`config.mk`:
```
export PLATFORM = ihp-sg13g2
export DESIGN_NAME = monster_blitter
export DESIGN_NICKNAME = d
export VERILOG_FILES = /design/src/rtl/blit_pkg.sv /design/src/rtl/blit_addr_gen.sv /design/src/rtl/monster_blitter.sv
export SDC_FILE = /design/constraint.sdc
export NUM_CORES = 1
export LEC_CHECK = 0
export BUFFER_PORTS_ARGS = -buffer_cell sg13g2_buf_2
export CAP_MARGIN = 20
export CORE_AREA = 17 17 154 157
export DETAILED_ROUTE_END_ITERATION = 7
export DIE_AREA = 0 0 171 174
export PLACE_DENSITY_LB_ADDON = 0.2
export SYNTH_ARGS = -nofsm -noshare
export SYNTH_HDL_FRONTEND = slang
export SYNTH_HIERARCHICAL = 1
export SYNTH_SLANG_ARGS = --single-unit
```
`constraint.sdc`:
```
create_clock -name i_clk2 -period 4.38 [get_ports i_clk2]
set_clock_uncertainty 0.2 [all_clocks]
set_input_delay 0.876 -clock i_clk2 [delete_from_list [all_inputs] [get_ports i_clk2]]
set_output_delay 0.876 -clock i_clk2 [all_outputs]
set_load 0.05 [all_outputs]
```
`src/rtl/blit_pkg.sv`:
```
// Shared constants for the sprite blitter: default sprite and framebuffer
// dimensions, the transparent colour key and the FSM state encodings.
package blit_pkg;

  localparam int SPR_W_D  = 34;
  localparam int SPR_H_D  = 27;
  localparam int ROM_AW_D = 10;
  localparam int FB_W_D   = 160;
  localparam int FB_H_D   = 120;
  localparam int FB_AW_D  = 15;

  localparam logic [7:0] TRANSP_D = 8'h00;

  typedef logic [1:0] state_t;

  localparam state_t ST_IDLE  = 2'd0;
  localparam state_t ST_RUN   = 2'd1;
  localparam state_t ST_DRAIN = 2'd2;
  localparam state_t ST_DONE  = 2'd3;

endpackage

```
`src/rtl/blit_addr_gen.sv`:
```
// Sprite walk counters: col/row, ROM address (raster or mirrored),
// FB row base accumulator and last-pixel flag.
// Ports: i_clr loads start values (row base = i_base0), i_step advances.
module blit_addr_gen
  import blit_pkg::*;
#(
  parameter int SPR_W  = SPR_W_D,
  parameter int SPR_H  = SPR_H_D,
  parameter int ROM_AW = ROM_AW_D,
  parameter int FB_W   = FB_W_D,
  parameter int FB_AW  = FB_AW_D,
  parameter int CW     = $clog2(SPR_W),
  parameter int RW     = $clog2(SPR_H)
) (
  input  logic              i_clk2,
  input  logic              i_rst,
  input  logic              i_clr,
  input  logic              i_step,
  input  logic              i_mirror,
  input  logic [FB_AW-1:0]  i_base0,
  output logic [ROM_AW-1:0] o_rom_addr,
  output logic [CW-1:0]     o_col,
  output logic [RW-1:0]     o_row,
  output logic [FB_AW-1:0]  o_row_base,
  output logic              o_last
);

  logic [CW-1:0]     col_q, col_d;
  logic [RW-1:0]     row_q, row_d;
  logic [ROM_AW-1:0] rrom_q, rrom_d;
  logic [FB_AW-1:0]  base_q, base_d;

  logic              col_end;

  assign col_end = (col_q == CW'(SPR_W - 1));
  assign o_last  = col_end && (row_q == RW'(SPR_H - 1));

  always_comb begin
    col_d  = col_q;
    row_d  = row_q;
    rrom_d = rrom_q;
    base_d = base_q;
    if (i_clr) begin
      col_d  = '0;
      row_d  = '0;
      rrom_d = '0;
      base_d = i_base0;
    end else if (i_step) begin
      if (o_last) begin
        col_d  = '0;
        row_d  = '0;
        rrom_d = '0;
      end else if (col_end) begin
        col_d  = '0;
        row_d  = row_q + RW'(1);
        rrom_d = rrom_q + ROM_AW'(SPR_W);
        base_d = base_q + FB_AW'(FB_W);
      end else begin
        col_d  = col_q + CW'(1);
      end
    end
  end

  always_ff @(posedge i_clk2) begin
    if (i_rst) begin
      col_q  <= '0;
      row_q  <= '0;
      rrom_q <= '0;
      base_q <= '0;
    end else begin
      col_q  <= col_d;
      row_q  <= row_d;
      rrom_q <= rrom_d;
      base_q <= base_d;
    end
  end

  // Mirrored rows read right-to-left; destination order is unchanged.
  assign o_rom_addr = i_mirror
                    ? rrom_q + ROM_AW'(SPR_W - 1) - ROM_AW'(col_q)
                    : rrom_q + ROM_AW'(col_q);
  assign o_col      = col_q;
  assign o_row      = row_q;
  assign o_row_base = base_q;

endmodule

```
`src/rtl/monster_blitter.sv`:
```
// Copies one sprite from ROM into the framebuffer at (i_x,i_y) with
// clipping and colour-key transparency; BLIT_MIRROR_EN adds i_mirror.
module monster_blitter
  import blit_pkg::*;
#(
  parameter int         SPR_W  = SPR_W_D,
  parameter int         SPR_H  = SPR_H_D,
  parameter int         ROM_AW = ROM_AW_D,
  parameter int         FB_W   = FB_W_D,
  parameter int         FB_H   = FB_H_D,
  parameter int         FB_AW  = FB_AW_D,
  parameter logic [7:0] TRANSP = TRANSP_D
) (
  input  logic              i_clk2,
  input  logic              i_rst,
  input  logic              i_start,
  input  logic [7:0]        i_x,
  input  logic [6:0]        i_y,
`ifdef BLIT_MIRROR_EN
  input  logic              i_mirror,
`endif
  output logic              o_busy,
  output logic              o_done,
  output logic [ROM_AW-1:0] o_rom_addr,
  input  logic [7:0]        i_rom_data,
  output logic [FB_AW-1:0]  o_fb_addr,
  output logic [7:0]        o_fb_data,
  output logic              o_fb_we
);

  localparam int CW = $clog2(SPR_W);
  localparam int RW = $clog2(SPR_H);

  logic mirror_in;
`ifdef BLIT_MIRROR_EN
  assign mirror_in = i_mirror;
`else
  assign mirror_in = 1'b0;
`endif

  state_t           state_q, state_d;
  logic [7:0]       x_q, x_d;
  logic [6:0]       y_q, y_d;
  logic             mir_q, mir_d;

  logic             s1_vld_q, s1_vld_d;
  logic             s1_in_q, s1_in_d;
  logic             s1_last_q, s1_last_d;
  logic [FB_AW-1:0] s1_addr_q, s1_addr_d;

  logic             we_q, we_d;
  logic [FB_AW-1:0] fa_q, fa_d;
  logic [7:0]       fd_q, fd_d;
  logic             wlast_q, wlast_d;

  logic             run;
  logic             g_last;
  logic [CW-1:0]    g_col;
  logic [RW-1:0]    g_row;
  logic [FB_AW-1:0] g_base;
  logic [FB_AW-1:0] base0;
  logic [8:0]       x_sum, y_sum;

  assign run   = (state_q == ST_RUN);
  assign base0 = FB_AW'(i_y) * FB_AW'(FB_W);

  blit_addr_gen #(
    .SPR_W  (SPR_W),
    .SPR_H  (SPR_H),
    .ROM_AW (ROM_AW),
    .FB_W   (FB_W),
    .FB_AW  (FB_AW),
    .CW     (CW),
    .RW     (RW)
  ) u_gen (
    .i_clk2     (i_clk2),
    .i_rst      (i_rst),
    .i_clr      (!run),
    .i_step     (run),
    .i_mirror   (run && mir_q),
    .i_base0    (base0),
    .o_rom_addr (o_rom_addr),
    .o_col      (g_col),
    .o_row      (g_row),
    .o_row_base (g_base),
    .o_last     (g_last)
  );

  always_comb begin
    state_d = state_q;
    x_d     = x_q;
    y_d     = y_q;
    mir_d   = mir_q;
    unique case (state_q)
      ST_IDLE: begin
        if (i_start) begin
          state_d = ST_RUN;
          x_d     = i_x;
          y_d     = i_y;
          mir_d   = mirror_in;
        end
      end
      ST_RUN:   if (g_last) state_d = ST_DRAIN;
      // Leave only once the final pixel's write slot has passed.
      ST_DRAIN: if (wlast_q) state_d = ST_DONE;
      default:  state_d = ST_IDLE;
    endcase
  end

  // 9-bit sums so positions past the right/bottom edge never wrap.
  assign x_sum = {1'b0, x_q} + 9'(g_col);
  assign y_sum = 9'(y_q) + 9'(g_row);

  always_comb begin
    s1_vld_d  = run;
    s1_last_d = run && g_last;
    s1_in_d   = (x_sum < 9'(FB_W)) && (y_sum < 9'(FB_H));
    s1_addr_d = g_base + FB_AW'(x_q) + FB_AW'(g_col);
    we_d      = s1_vld_q && s1_in_q && (i_rom_data != TRANSP);
    fa_d      = s1_addr_q;
    fd_d      = i_rom_data;
    wlast_d   = s1_vld_q && s1_last_q;
  end

  always_ff @(posedge i_clk2) begin
    if (i_rst) begin
      state_q   <= ST_IDLE;
      x_q       <= '0;
      y_q       <= '0;
      mir_q     <= 1'b0;
      s1_vld_q  <= 1'b0;
      s1_in_q   <= 1'b0;
      s1_last_q <= 1'b0;
      s1_addr_q <= '0;
      we_q      <= 1'b0;
      fa_q      <= '0;
      fd_q      <= '0;
      wlast_q   <= 1'b0;
    end else begin
      state_q   <= state_d;
      x_q       <= x_d;
      y_q       <= y_d;
      mir_q     <= mir_d;
      s1_vld_q  <= s1_vld_d;
      s1_in_q   <= s1_in_d;
      s1_last_q <= s1_last_d;
      s1_addr_q <= s1_addr_d;
      we_q      <= we_d;
      fa_q      <= fa_d;
      fd_q      <= fd_d;
      wlast_q   <= wlast_d;
    end
  end

  assign o_busy    = (state_q != ST_IDLE);
  assign o_done    = (state_q == ST_DONE);
  assign o_fb_we   = we_q;
  assign o_fb_addr = fa_q;
  assign o_fb_data = fd_q;

endmodule
```
==> results of run 1 <==
flip-flops by register name, indices dropped and copies added, names as in the netlist:
register / cells
o_fb_we: 1
u_gen/o_row_base: 15
state_q: 2
u_gen/rrom_q: 9
x_q: 8
fa_d: 15
o_fb_addr: 15
s1_last_q: 1
o_fb_data: 8
s1_in_q: 1
s1_vld_q: 1
wlast_q: 1
y_q: 7
u_gen/o_row: 5
u_gen/o_col: 6
report_power, final:
part | switching [W] | internal, W | total (W)
sequential | 0.0000215 | 0.00123 | 0.00125
combinational | 0.000119 | 0.0000702 | 0.000190
clock | 0.000211 | 0.000276 | 0.000487
through the flow:
step	hold WS [ps]	instances
finish	57.06	938
global route	64.29	938
CTS	57.00	938
detailed placement	47.76	920
global placement	48.28	920
floorplan	38.78	860
placed cells by master (no fill, tap or decap), types with 17 or more instances in the layout:
| master | Yosys | routed |
|---|---|---|
| a21oi_1 | 59 | 59 |
| a22oi_1 | 17 | 17 |
| and2_1 | 17 | 17 |
| buf_1 | 38 | 50 |
| buf_2 | 1 | 61 |
| dfrbpq_1 | 95 | 95 |
| inv_1 | 29 | 30 |
| nand2_1 | 100 | 100 |
| nand3_1 | 25 | 25 |
| nor2_1 | 82 | 82 |
| nor2b_1 | 38 | 38 |
| nor4_1 | 18 | 18 |
| o21ai_1 | 56 | 56 |
| tiehi | 2 | 95 |
| xnor2_1 | 44 | 44 |
| xor2_1 | 24 | 24 |
layout make-up:
cell class / count / share of cell area
Multi-Input combinational cell: 582 / 0.4537
Sequential cell: 95 / 0.3699
Timing Repair Buffer: 111 / 0.07283
Tie cell: 103 / 0.05942
Clock buffer: 17 / 0.03115
Inverter: 29 / 0.01255
Clock inverter: 1 / 0.0004327
how the worst max path moves through the flow:
stage / from / to / slack (ps)
finish: u_gen/rrom_q[1] / o_rom_addr[7] / 1540
global route: u_gen/rrom_q[1] / o_rom_addr[8] / 1380
CTS: u_gen/rrom_q[1] / o_rom_addr[7] / 1530
detailed placement: u_gen/rrom_q[1] / o_rom_addr[7] / 1900
global placement: u_gen/rrom_q[1] / o_rom_addr[9] / 1990
floorplan: u_gen/o_col[3] / o_rom_addr[7] / 1770
worst max-delay path, cell delays in order, from the launching register on:
cell and delay (ps):
dfrbpq_1 260, a22oi_1 180, nor4_1 170, nor3_1 70
o21ai_1 290, o21ai_1 130, a221oi_1 140, buf_2 180
cells by family after synthesis:
group                  share of synthesized area
buffers and inverters                    0.06104
other                                   0.001969
XOR/XNOR                                 0.08926
AND/OR/NAND/NOR                           0.2693
flip-flops                                0.4209
AO/OA/AOI/OAI                             0.1461
multiplexers                             0.01149
per-layer routing:
layer / track usage / vias to the layer above / wire [µm]
Metal5: 0 / - / 3
Metal4: 0.003410 / 2 / 901
Metal3: 0.1284 / 187 / 7961
Metal2: 0.2466 / 2434 / 11050
Metal1: - / 2901 / -
==> results.md, run 1 <==
- Status: finished, violations left
- Failing checks: fanout limit
- Worst-Margin Slew: between 400 and 500 ps
- # resized after CTS: 0
- WL per Instance: about 21 µm
- R2r setup slk: between 2000 and 2500 ps
- Setup bufs post-CTS: 0
- CP Capture Type: output port
- Layout Nets: a little under 1k
- Die width: about 170 µm
- H-tree Lvls: 4
- IO Count: 62
- Worst setup margin: about 1500 ps
- Detail Placement HPWL: ~16000 µm
- Flop and latch count out of synthesis: 95
- Synth area leader: dfrbpq_1
- WS Path Type: flop to output port
- Top-area cell type share of the netlist area: 0.4209
- Final instance area: ~0.013 mm²
- First DRT Iteration DRCs: around 320
- Post-synth cell types: 37
- Hold depth: 1
- CP Launch Type: flop
- Post-CTS Hold Buffers: 0
- GRT overflow: 0
- Worst-path clk slew: ~40 ps
- PD cells: between 150 and 200 mW/mm²
- Max Cap Viol: 0
- Post-synth top cells: nand2_1 (100), dfrbpq_1 (95), nor2_1 (82), a21oi_1 (59), o21ai_1 (56)
- # DRC: 0
- Initial antenna violation count: 0
- Vias in the first global route: 5362
- CP arrival: 1760 ps
- Max-fanout violation count: 1
- FILL cells: about 970
- Most used DFF post-synth: dfrbpq_1
- Core ar.: roughly 0.019 mm²
- Top cells by area, synth: dfrbpq_1 (42%), nand2_1 (6.6%), xnor2_1 (5.8%)
- Clock tree from TritonCTS: done
- Final setup viols: 0
- Worst-Skew Late Latency: between 300 and 400 ps
- Clock sink count: between 90 and 100
- Fraction of layout instances using a drive strength above 1: 0.09168
- Register area: ~0.0047 mm²
- # Taps: 0
- Post-Synthesis Cells: between 700 and 800
- FP Rows: 36
- Post-synthesis sequential area ratio: 0.4209
- Fin. max-slew vios: 0
- Pin count of the biggest net entering global routing: 17
- IO buf count: between 60 and 70
- R2R cell count: 10
- Drt first pass iters: 4
- Overall global routing resource usage: 0.09160
- Hold Startpoint: fa_d[6]
- CP max FO: 7
- Hold Vio Cnt, Final: 0
- Vias/cell: 5.889
- Final cycle utilization of the critical path: 0.6480
- Inserted Clock Buffers: 17
- Most frequent cell after synthesis: nand2_1
- DP Worst Slack: around 1900 ps
- Syn_area_per_cell: ~15 µm²
- Root Buffer Master: buf_4
- Area of the multi-input gates: between 0.005 and 0.006 mm²
- Starting Density: 0.5961
- Clock Path Buffers: 2
- Static leakage: 422.6 nW
- CP Data Required Time: 3300 ps
- Yosys warns: 4
- Post-Route WL: approximately 20000 µm
- Die span in y: around 170 µm
- Unrepaired setup endpoints after global routing: false
- Placed Area: roughly 0.012 mm²
- Diode count: 0
- Hold Path End: o_fb_addr[6]
- Power Total: between 0.0015 and 0.002 W
- ANT nets after route: 0
- RR Startpoint: u_gen/o_col[0]
- Area grow syn2layout: 13.76%
- Max transition margin: 0.8191
- Max VDD drop: between 4 and 5 mV
- First-pass GRT wire length: around 33000 µm
- Hold WC Path Type: flop to flop
- Final TNS setup: 0 ps
- Vias: 5524
- FMAX: between 300 and 400 MHz
- Post-Syn Area: 0.01106 mm²
- GPL Wtd Cong: about 0.46
- Finished Core Util: 0.6782
- Die area: 0.02975 mm²
- Minimum clock period: around 2800 ps
- Worst r2r dst: fa_d[14]
(Power assumes the default switching activity.)
==> run 2: changes to the inputs <==
--- a/config.mk
+++ b/config.mk
@@ -7,9 +7,9 @@
 export LEC_CHECK = 0
 export BUFFER_PORTS_ARGS = -buffer_cell sg13g2_buf_2
 export CAP_MARGIN = 20
-export CORE_AREA = 17 17 154 157
+export CORE_AREA = 17 17 160 163
 export DETAILED_ROUTE_END_ITERATION = 7
-export DIE_AREA = 0 0 171 174
+export DIE_AREA = 0 0 177 180
 export PLACE_DENSITY_LB_ADDON = 0.2
 export SYNTH_ARGS = -nofsm -noshare
 export SYNTH_HDL_FRONTEND = slang
==> constraint.sdc (replaced) <==
create_clock -name i_clk2 -period 2.3 [get_ports i_clk2]
set_clock_uncertainty 0.2 [all_clocks]
set_input_delay 0.46 -clock i_clk2 [delete_from_list [all_inputs] [get_ports i_clk2]]
set_output_delay 0.46 -clock i_clk2 [all_outputs]
set_load 0.05 [all_outputs]
==> results.md, run 2 (synthesis gave the netlist of run 1 again) <==
- Status: finished, violations left
- Failing checks: fanout limit
- Clock sink count: between 90 and 100
- Core ar.: roughly 0.020 mm²
- Vias in the first global route: about 5.2k
- PD cells: between 300 and 400 mW/mm²
- First DRT Iteration DRCs: ~330
- Drt first pass iters: 4
- Diode count: 0
- IO buf count: 61
- Clock tree from TritonCTS: done
- Hold Vio Cnt, Final: 0
- FP Rows: 38
- Static leakage: 526.4 nW
- Crit. Startpoint: u_gen/rrom_q[4]
- Fin. max-slew vios: 0
- Final setup viols: 0
- CP Launch Type: flop
- Max Cap Viol: 0
- R2R cell count: 9
- CP max FO: 7
- Initial antenna violation count: 0
- Metal4 wire length: between 800 and 900 µm
- Max VDD drop: between 6 and 7 mV
- RR Startpoint: x_q[0]
- ANT nets after route: 0
- Detail Placement HPWL: between 15000 and 20000 µm
- Most frequent cells in the layout: nand2_1 (100), tiehi (95), dfrbpq_1 (91), nor2_1 (82), buf_2 (62)
- Post-CTS Hold Buffers: 0
- R2r setup slk: roughly 170 ps
- CP arrival: 1560 ps
- # Taps: 0
- Clock Path Buffers: 2
- CP Capture Type: output port
- Most common cell after layout, fill and taps aside: nand2_1
- Inserted Clock Buffers: 17
- Minimum clock period: 2217 ps
- Max transition margin: 0.8649
- Hold WC Path Type: flop to flop
- Hold depth: 1
- Final cycle utilization of the critical path: 0.9638
- Metal3 wire length: 8077 µm
- Fraction of layout instances using a drive strength above 1: 0.1011
- Post-Route WL: between 15000 and 20000 µm
- Starting Density: 0.5400
- FILL cells: 1083
- Overall global routing resource usage: 0.08370
- Die area: 0.03186 mm²
- H-tree Lvls: 4
- WL per Instance: 21.00 µm
- Max-fanout violation count: 1
- GRT overflow: 0
- Pin count of the biggest net entering global routing: 17
- DRT Metal2 WL: about 11000 µm
- Vias: 5380
- First-pass GRT wire length: about 32000 µm
- Worst-Skew Late Latency: 290 ps
- Unrepaired setup endpoints after global routing: true
- # DRC: 0
- Worst-path clk slew: roughly 30 ps
- IO Count: 62
- Worst-Margin Slew: around 340 ps
- FMAX: approximately 450 MHz
- Final TNS setup: 0 ps
- Die width: 177 µm
- CP Data Required Time: between 1500 and 2000 ps
- Root Buffer Master: buf_8
- Area grow syn2layout: 18.42%
- Layout Nets: just under 1k
- WS Path Type: flop to output port
- Hold Startpoint: s1_last_q
- Finished Core Util: 0.6396
- Vias/cell: roughly 5.7
- GPL Wtd Cong: roughly 0.49
- Die span in y: about 180 µm
[run 2: cell count changes in the layout (fill, tap and decap cells not counted), sizes merged]
cell / before / now
buf: 128 / 140
[run 2: stage by stage]
step	total power, W	hold WS (ps)	setup slack (ps)	area, µm²	std cells
5_1_grt	0.004416	46.45	-24.53	13100	950
3_5_place_dp	0.002761	48.00	121.2	12220	925
3_3_place_gp	0.002748	45.84	232.2	12220	925
2_1_floorplan	0.002664	38.78	104.9	11780	860
4_1_cts	0.004303	45.70	7.494	13000	946
6_report	0.004265	52.40	83.25	13100	950
[run 2: worst max-delay path, stage by stage (launching register included)]
cell      delay [ps]
dfrbpq_1         230
buf_1            120
nor2_1           110
o21ai_1           90
nor3_2           100
o21ai_1           70
buf_2            100
a221oi_1         170
xnor2_1          150
buf_8            120
[run 2: layout make-up]
cell class,instances,area [µm²],share of cell area
multi-input cells,582,5737,0.4381
flip-flops and latches,95,4661,0.3559
repair buffers,123,1038,0.07925
clock buffers,17,749.3,0.05722
tie cells,103,747.5,0.05708
inverters,29,157.9,0.01205
clock inverters,1,5.443,0.0004156
[run 2: worst paths after layout]
path,to
setup / recovery,o_rom_addr[9]
hold / removal,wlast_q
setup reg to reg,fa_d[14]
hold reg to reg,wlast_q
[run 2: power breakdown]
group | total, W | switching (W) | internal, W
clock network | 0.00152 | 0.000478 | 0.00104
logic | 0.000362 | 0.000226 | 0.000136
registers | 0.00239 | 0.0000442 | 0.00234
[run 2: timing repair]
item,CTS,global route
endpoints found under the setup margin,3,12
gates resized for setup,0,12
gates cloned,0,0
setup buffers,3,4
pin swaps,1,7
[run 2: metal layers]
| layer | GRT usage | share of wire | vias to the layer above |
|---|---|---|---|
| Metal1 | - | - | 2925 |
| Metal2 | 0.2248 | 0.55 | 2325 |
| Metal3 | 0.1205 | 0.40 | 128 |
| Metal4 | 0 | 0.043 | 2 |
| Metal5 | 0 | 0.0022 | - |
==> run 3: changes to the inputs <==
--- a/config.mk
+++ b/config.mk
@@ -11,6 +11,7 @@
 export DETAILED_ROUTE_END_ITERATION = 7
 export DIE_AREA = 0 0 177 180
 export PLACE_DENSITY_LB_ADDON = 0.2
+export SETUP_SLACK_MARGIN = 0.1
 export SYNTH_ARGS = -nofsm -noshare
 export SYNTH_HDL_FRONTEND = slang
 export SYNTH_HIERARCHICAL = 1
==> results.md, run 3 (synthesis gave the netlist of run 1 again) <==
- FMAX: about 460 MHz
- Vias: roughly 5.5k
- ANT nets after route: 0
- Cell depth of the worst setup path: 9
- IO Count: 62
- Fin. max-slew vios: 0
- Drt first pass iters: 4
- Die width: roughly 180 µm
- Hold WC Path Type: flop to flop
- WS Path Type: flop to output port
- Minimum clock period: ~2200 ps
- Reg power frac: 0.558
- Switching Share: 0.1768
- WL per Instance: ~21 µm
- Most frequent cells in the layout: nand2_1 (98), tiehi (95), dfrbpq_1 (86), nor2_1 (80), buf_1 (71)
- Failing checks: fanout limit
- CP Launch Type: flop
- CP Data Required Time: ~1600 ps
- Clock sink count: 95
- Status: finished, violations left
- # Taps: 0
- Post-CTS Hold Buffers: 0
- Clock Path Buffers: 2
- Placed Area: between 0.01 and 0.015 mm²
- Core ar.: 0.02048 mm²
- CP arrival: 1510 ps
- Initial antenna violation count: 0
- Static leakage: ~520 nW
- Worst-Skew Late Latency: roughly 300 ps
- First DRT Iteration DRCs: between 300 and 400
- Detail Placement HPWL: between 15000 and 20000 µm
- GRT overflow: 0
- Root Buffer Master: buf_8
- Hold depth: 1
- Internal Power: 0.003520 W
- Die span in y: between 150 and 200 µm
- Clock tree from TritonCTS: done
- GPL Wtd Cong: 0.4920
- Starting Density: 0.5400
- Most common cell after layout, fill and taps aside: nand2_1
- Final TNS setup: 0 ps
- # DRC: 0
- Final setup viols: 0
- CP peak stage delay: 220 ps
- Final cycle utilization of the critical path: 0.9428
- Worst-path clk slew: 30 ps
- R2R cell count: 10
- Crit path max-delay family: compound AO/OA/AOI/OAI gates
- Overall global routing resource usage: 0.08379
- Switch Pwr: around 0.00076 W
- Max Cap Viol: 0
- Pin count of the biggest net entering global routing: 17
- Clock share of power: 0.356
- Worst setup margin: 131.5 ps
- Final Hold Slack: roughly 50 ps
- FILL cells: roughly 1.1k
- Max VDD drop: roughly 6.2 mV
- CP cell instances: a22oi_1 -> buf_1 -> o21ai_1 -> buf_1 -> nand2_1 -> a22oi_1 -> a21o_1 -> xnor2_1 -> buf_8
- Max-fanout violation count: 1
- Inserted Clock Buffers: 17
- Vias in the first global route: approximately 5.2k
- Diode count: 0
- Final instance area: ~0.013 mm²
- H-tree Lvls: 4
- DP Worst Slack: 121.2 ps
- Comb pwr share: 0.086
- Worst-Margin Slew: 340.4 ps
- FP Rows: 38
- Power Total: 0.004277 W
- Hold Vio Cnt, Final: 0
- PD cells: between 300 and 400 mW/mm²
- Slowest CP cell: dfrbpq_2
- Layout Nets: between 900 and 1k
- CP Capture Type: output port
- Fraction of layout instances using a drive strength above 1: 0.1149
- Die area: approximately 0.032 mm²
- Worst path bufs/invs: 3
- IO buf count: 61
- CP max FO: 7
- Area grow syn2layout: 20.57%
- Post-Route WL: between 20000 and 25000 µm
- First-pass GRT wire length: between 30000 and 40000 µm
- Max transition margin: 0.8643
- Vias/cell: about 5.7
- Unrepaired setup endpoints after global routing: true
-- run 3: changes by cell type in the layout (fill, tap and decap cells not counted), sizes merged --
| cell | delta |
|---|---|
| buf | +16 |
-- run 3: final cells by class --
type,count,area [µm²],share of cell area
clock buffers,17,749.3,0.05620
multi-input cells,582,5768,0.4326
repair buffers,139,1236,0.09267
flip-flops and latches,95,4670,0.3503
tie cells,103,747.5,0.05606
clock inverters,1,5.443,0.0004082
inverters,29,157.9,0.01184
-- run 3: final timing paths --
kind / start / to / slack, ps
worst max-delay path: u_gen/rrom_q[2] / o_rom_addr[5] / 130
worst min-delay path: s1_last_q / wlast_q / 50
worst max register to register: u_gen/o_row_base[2] / fa_d[11] / 200
worst min register to register: s1_last_q / wlast_q / 50
-- run 3: worst reg2reg max path: stages, from the launching register on --
cell	delay, ps
dfrbpq_1	220
xnor2_1	170
xnor2_1	160
o21ai_1	210
nand3_1	170
a221oi_1	260
a21oi_2	140
nor3_2	150
buf_8	120
nor3_1	50
mux2_1	130
-- run 3: repair_timing --
action,CTS,global route
pin swaps,2,20
setup buffers,7,16
gates resized for setup,8,25
gates cloned,0,0
setup endpoints to repair,5,13
-- run 3: power groups by stage --
stage	Combinational (W)	Clock, W	Sequential (W)
finish	0.000367	0.00152	0.00239
global route	0.000408	0.00162	0.00239
CTS	0.000357	0.00156	0.00238
detailed placement	0.000356	0	0.00240
global placement	0.000347	0	0.00240
floorplan	0.000245	0	0.00242
-- run 3: routing by layer --
layer	part of all wire	wire [µm]	global-route usage
Metal3	0.40	8141	0.1206
Metal2	0.56	11400	0.2251
Metal4	0.039	799	0
Metal5	0	0	0
-- run 3: through the flow --
stage,instances,utilization
after floorplan,860,-
after detailed placement,925,0.5968
after CTS,950,0.6374
after global routing,966,0.6512
final,966,0.6512
after global placement,925,0.5968
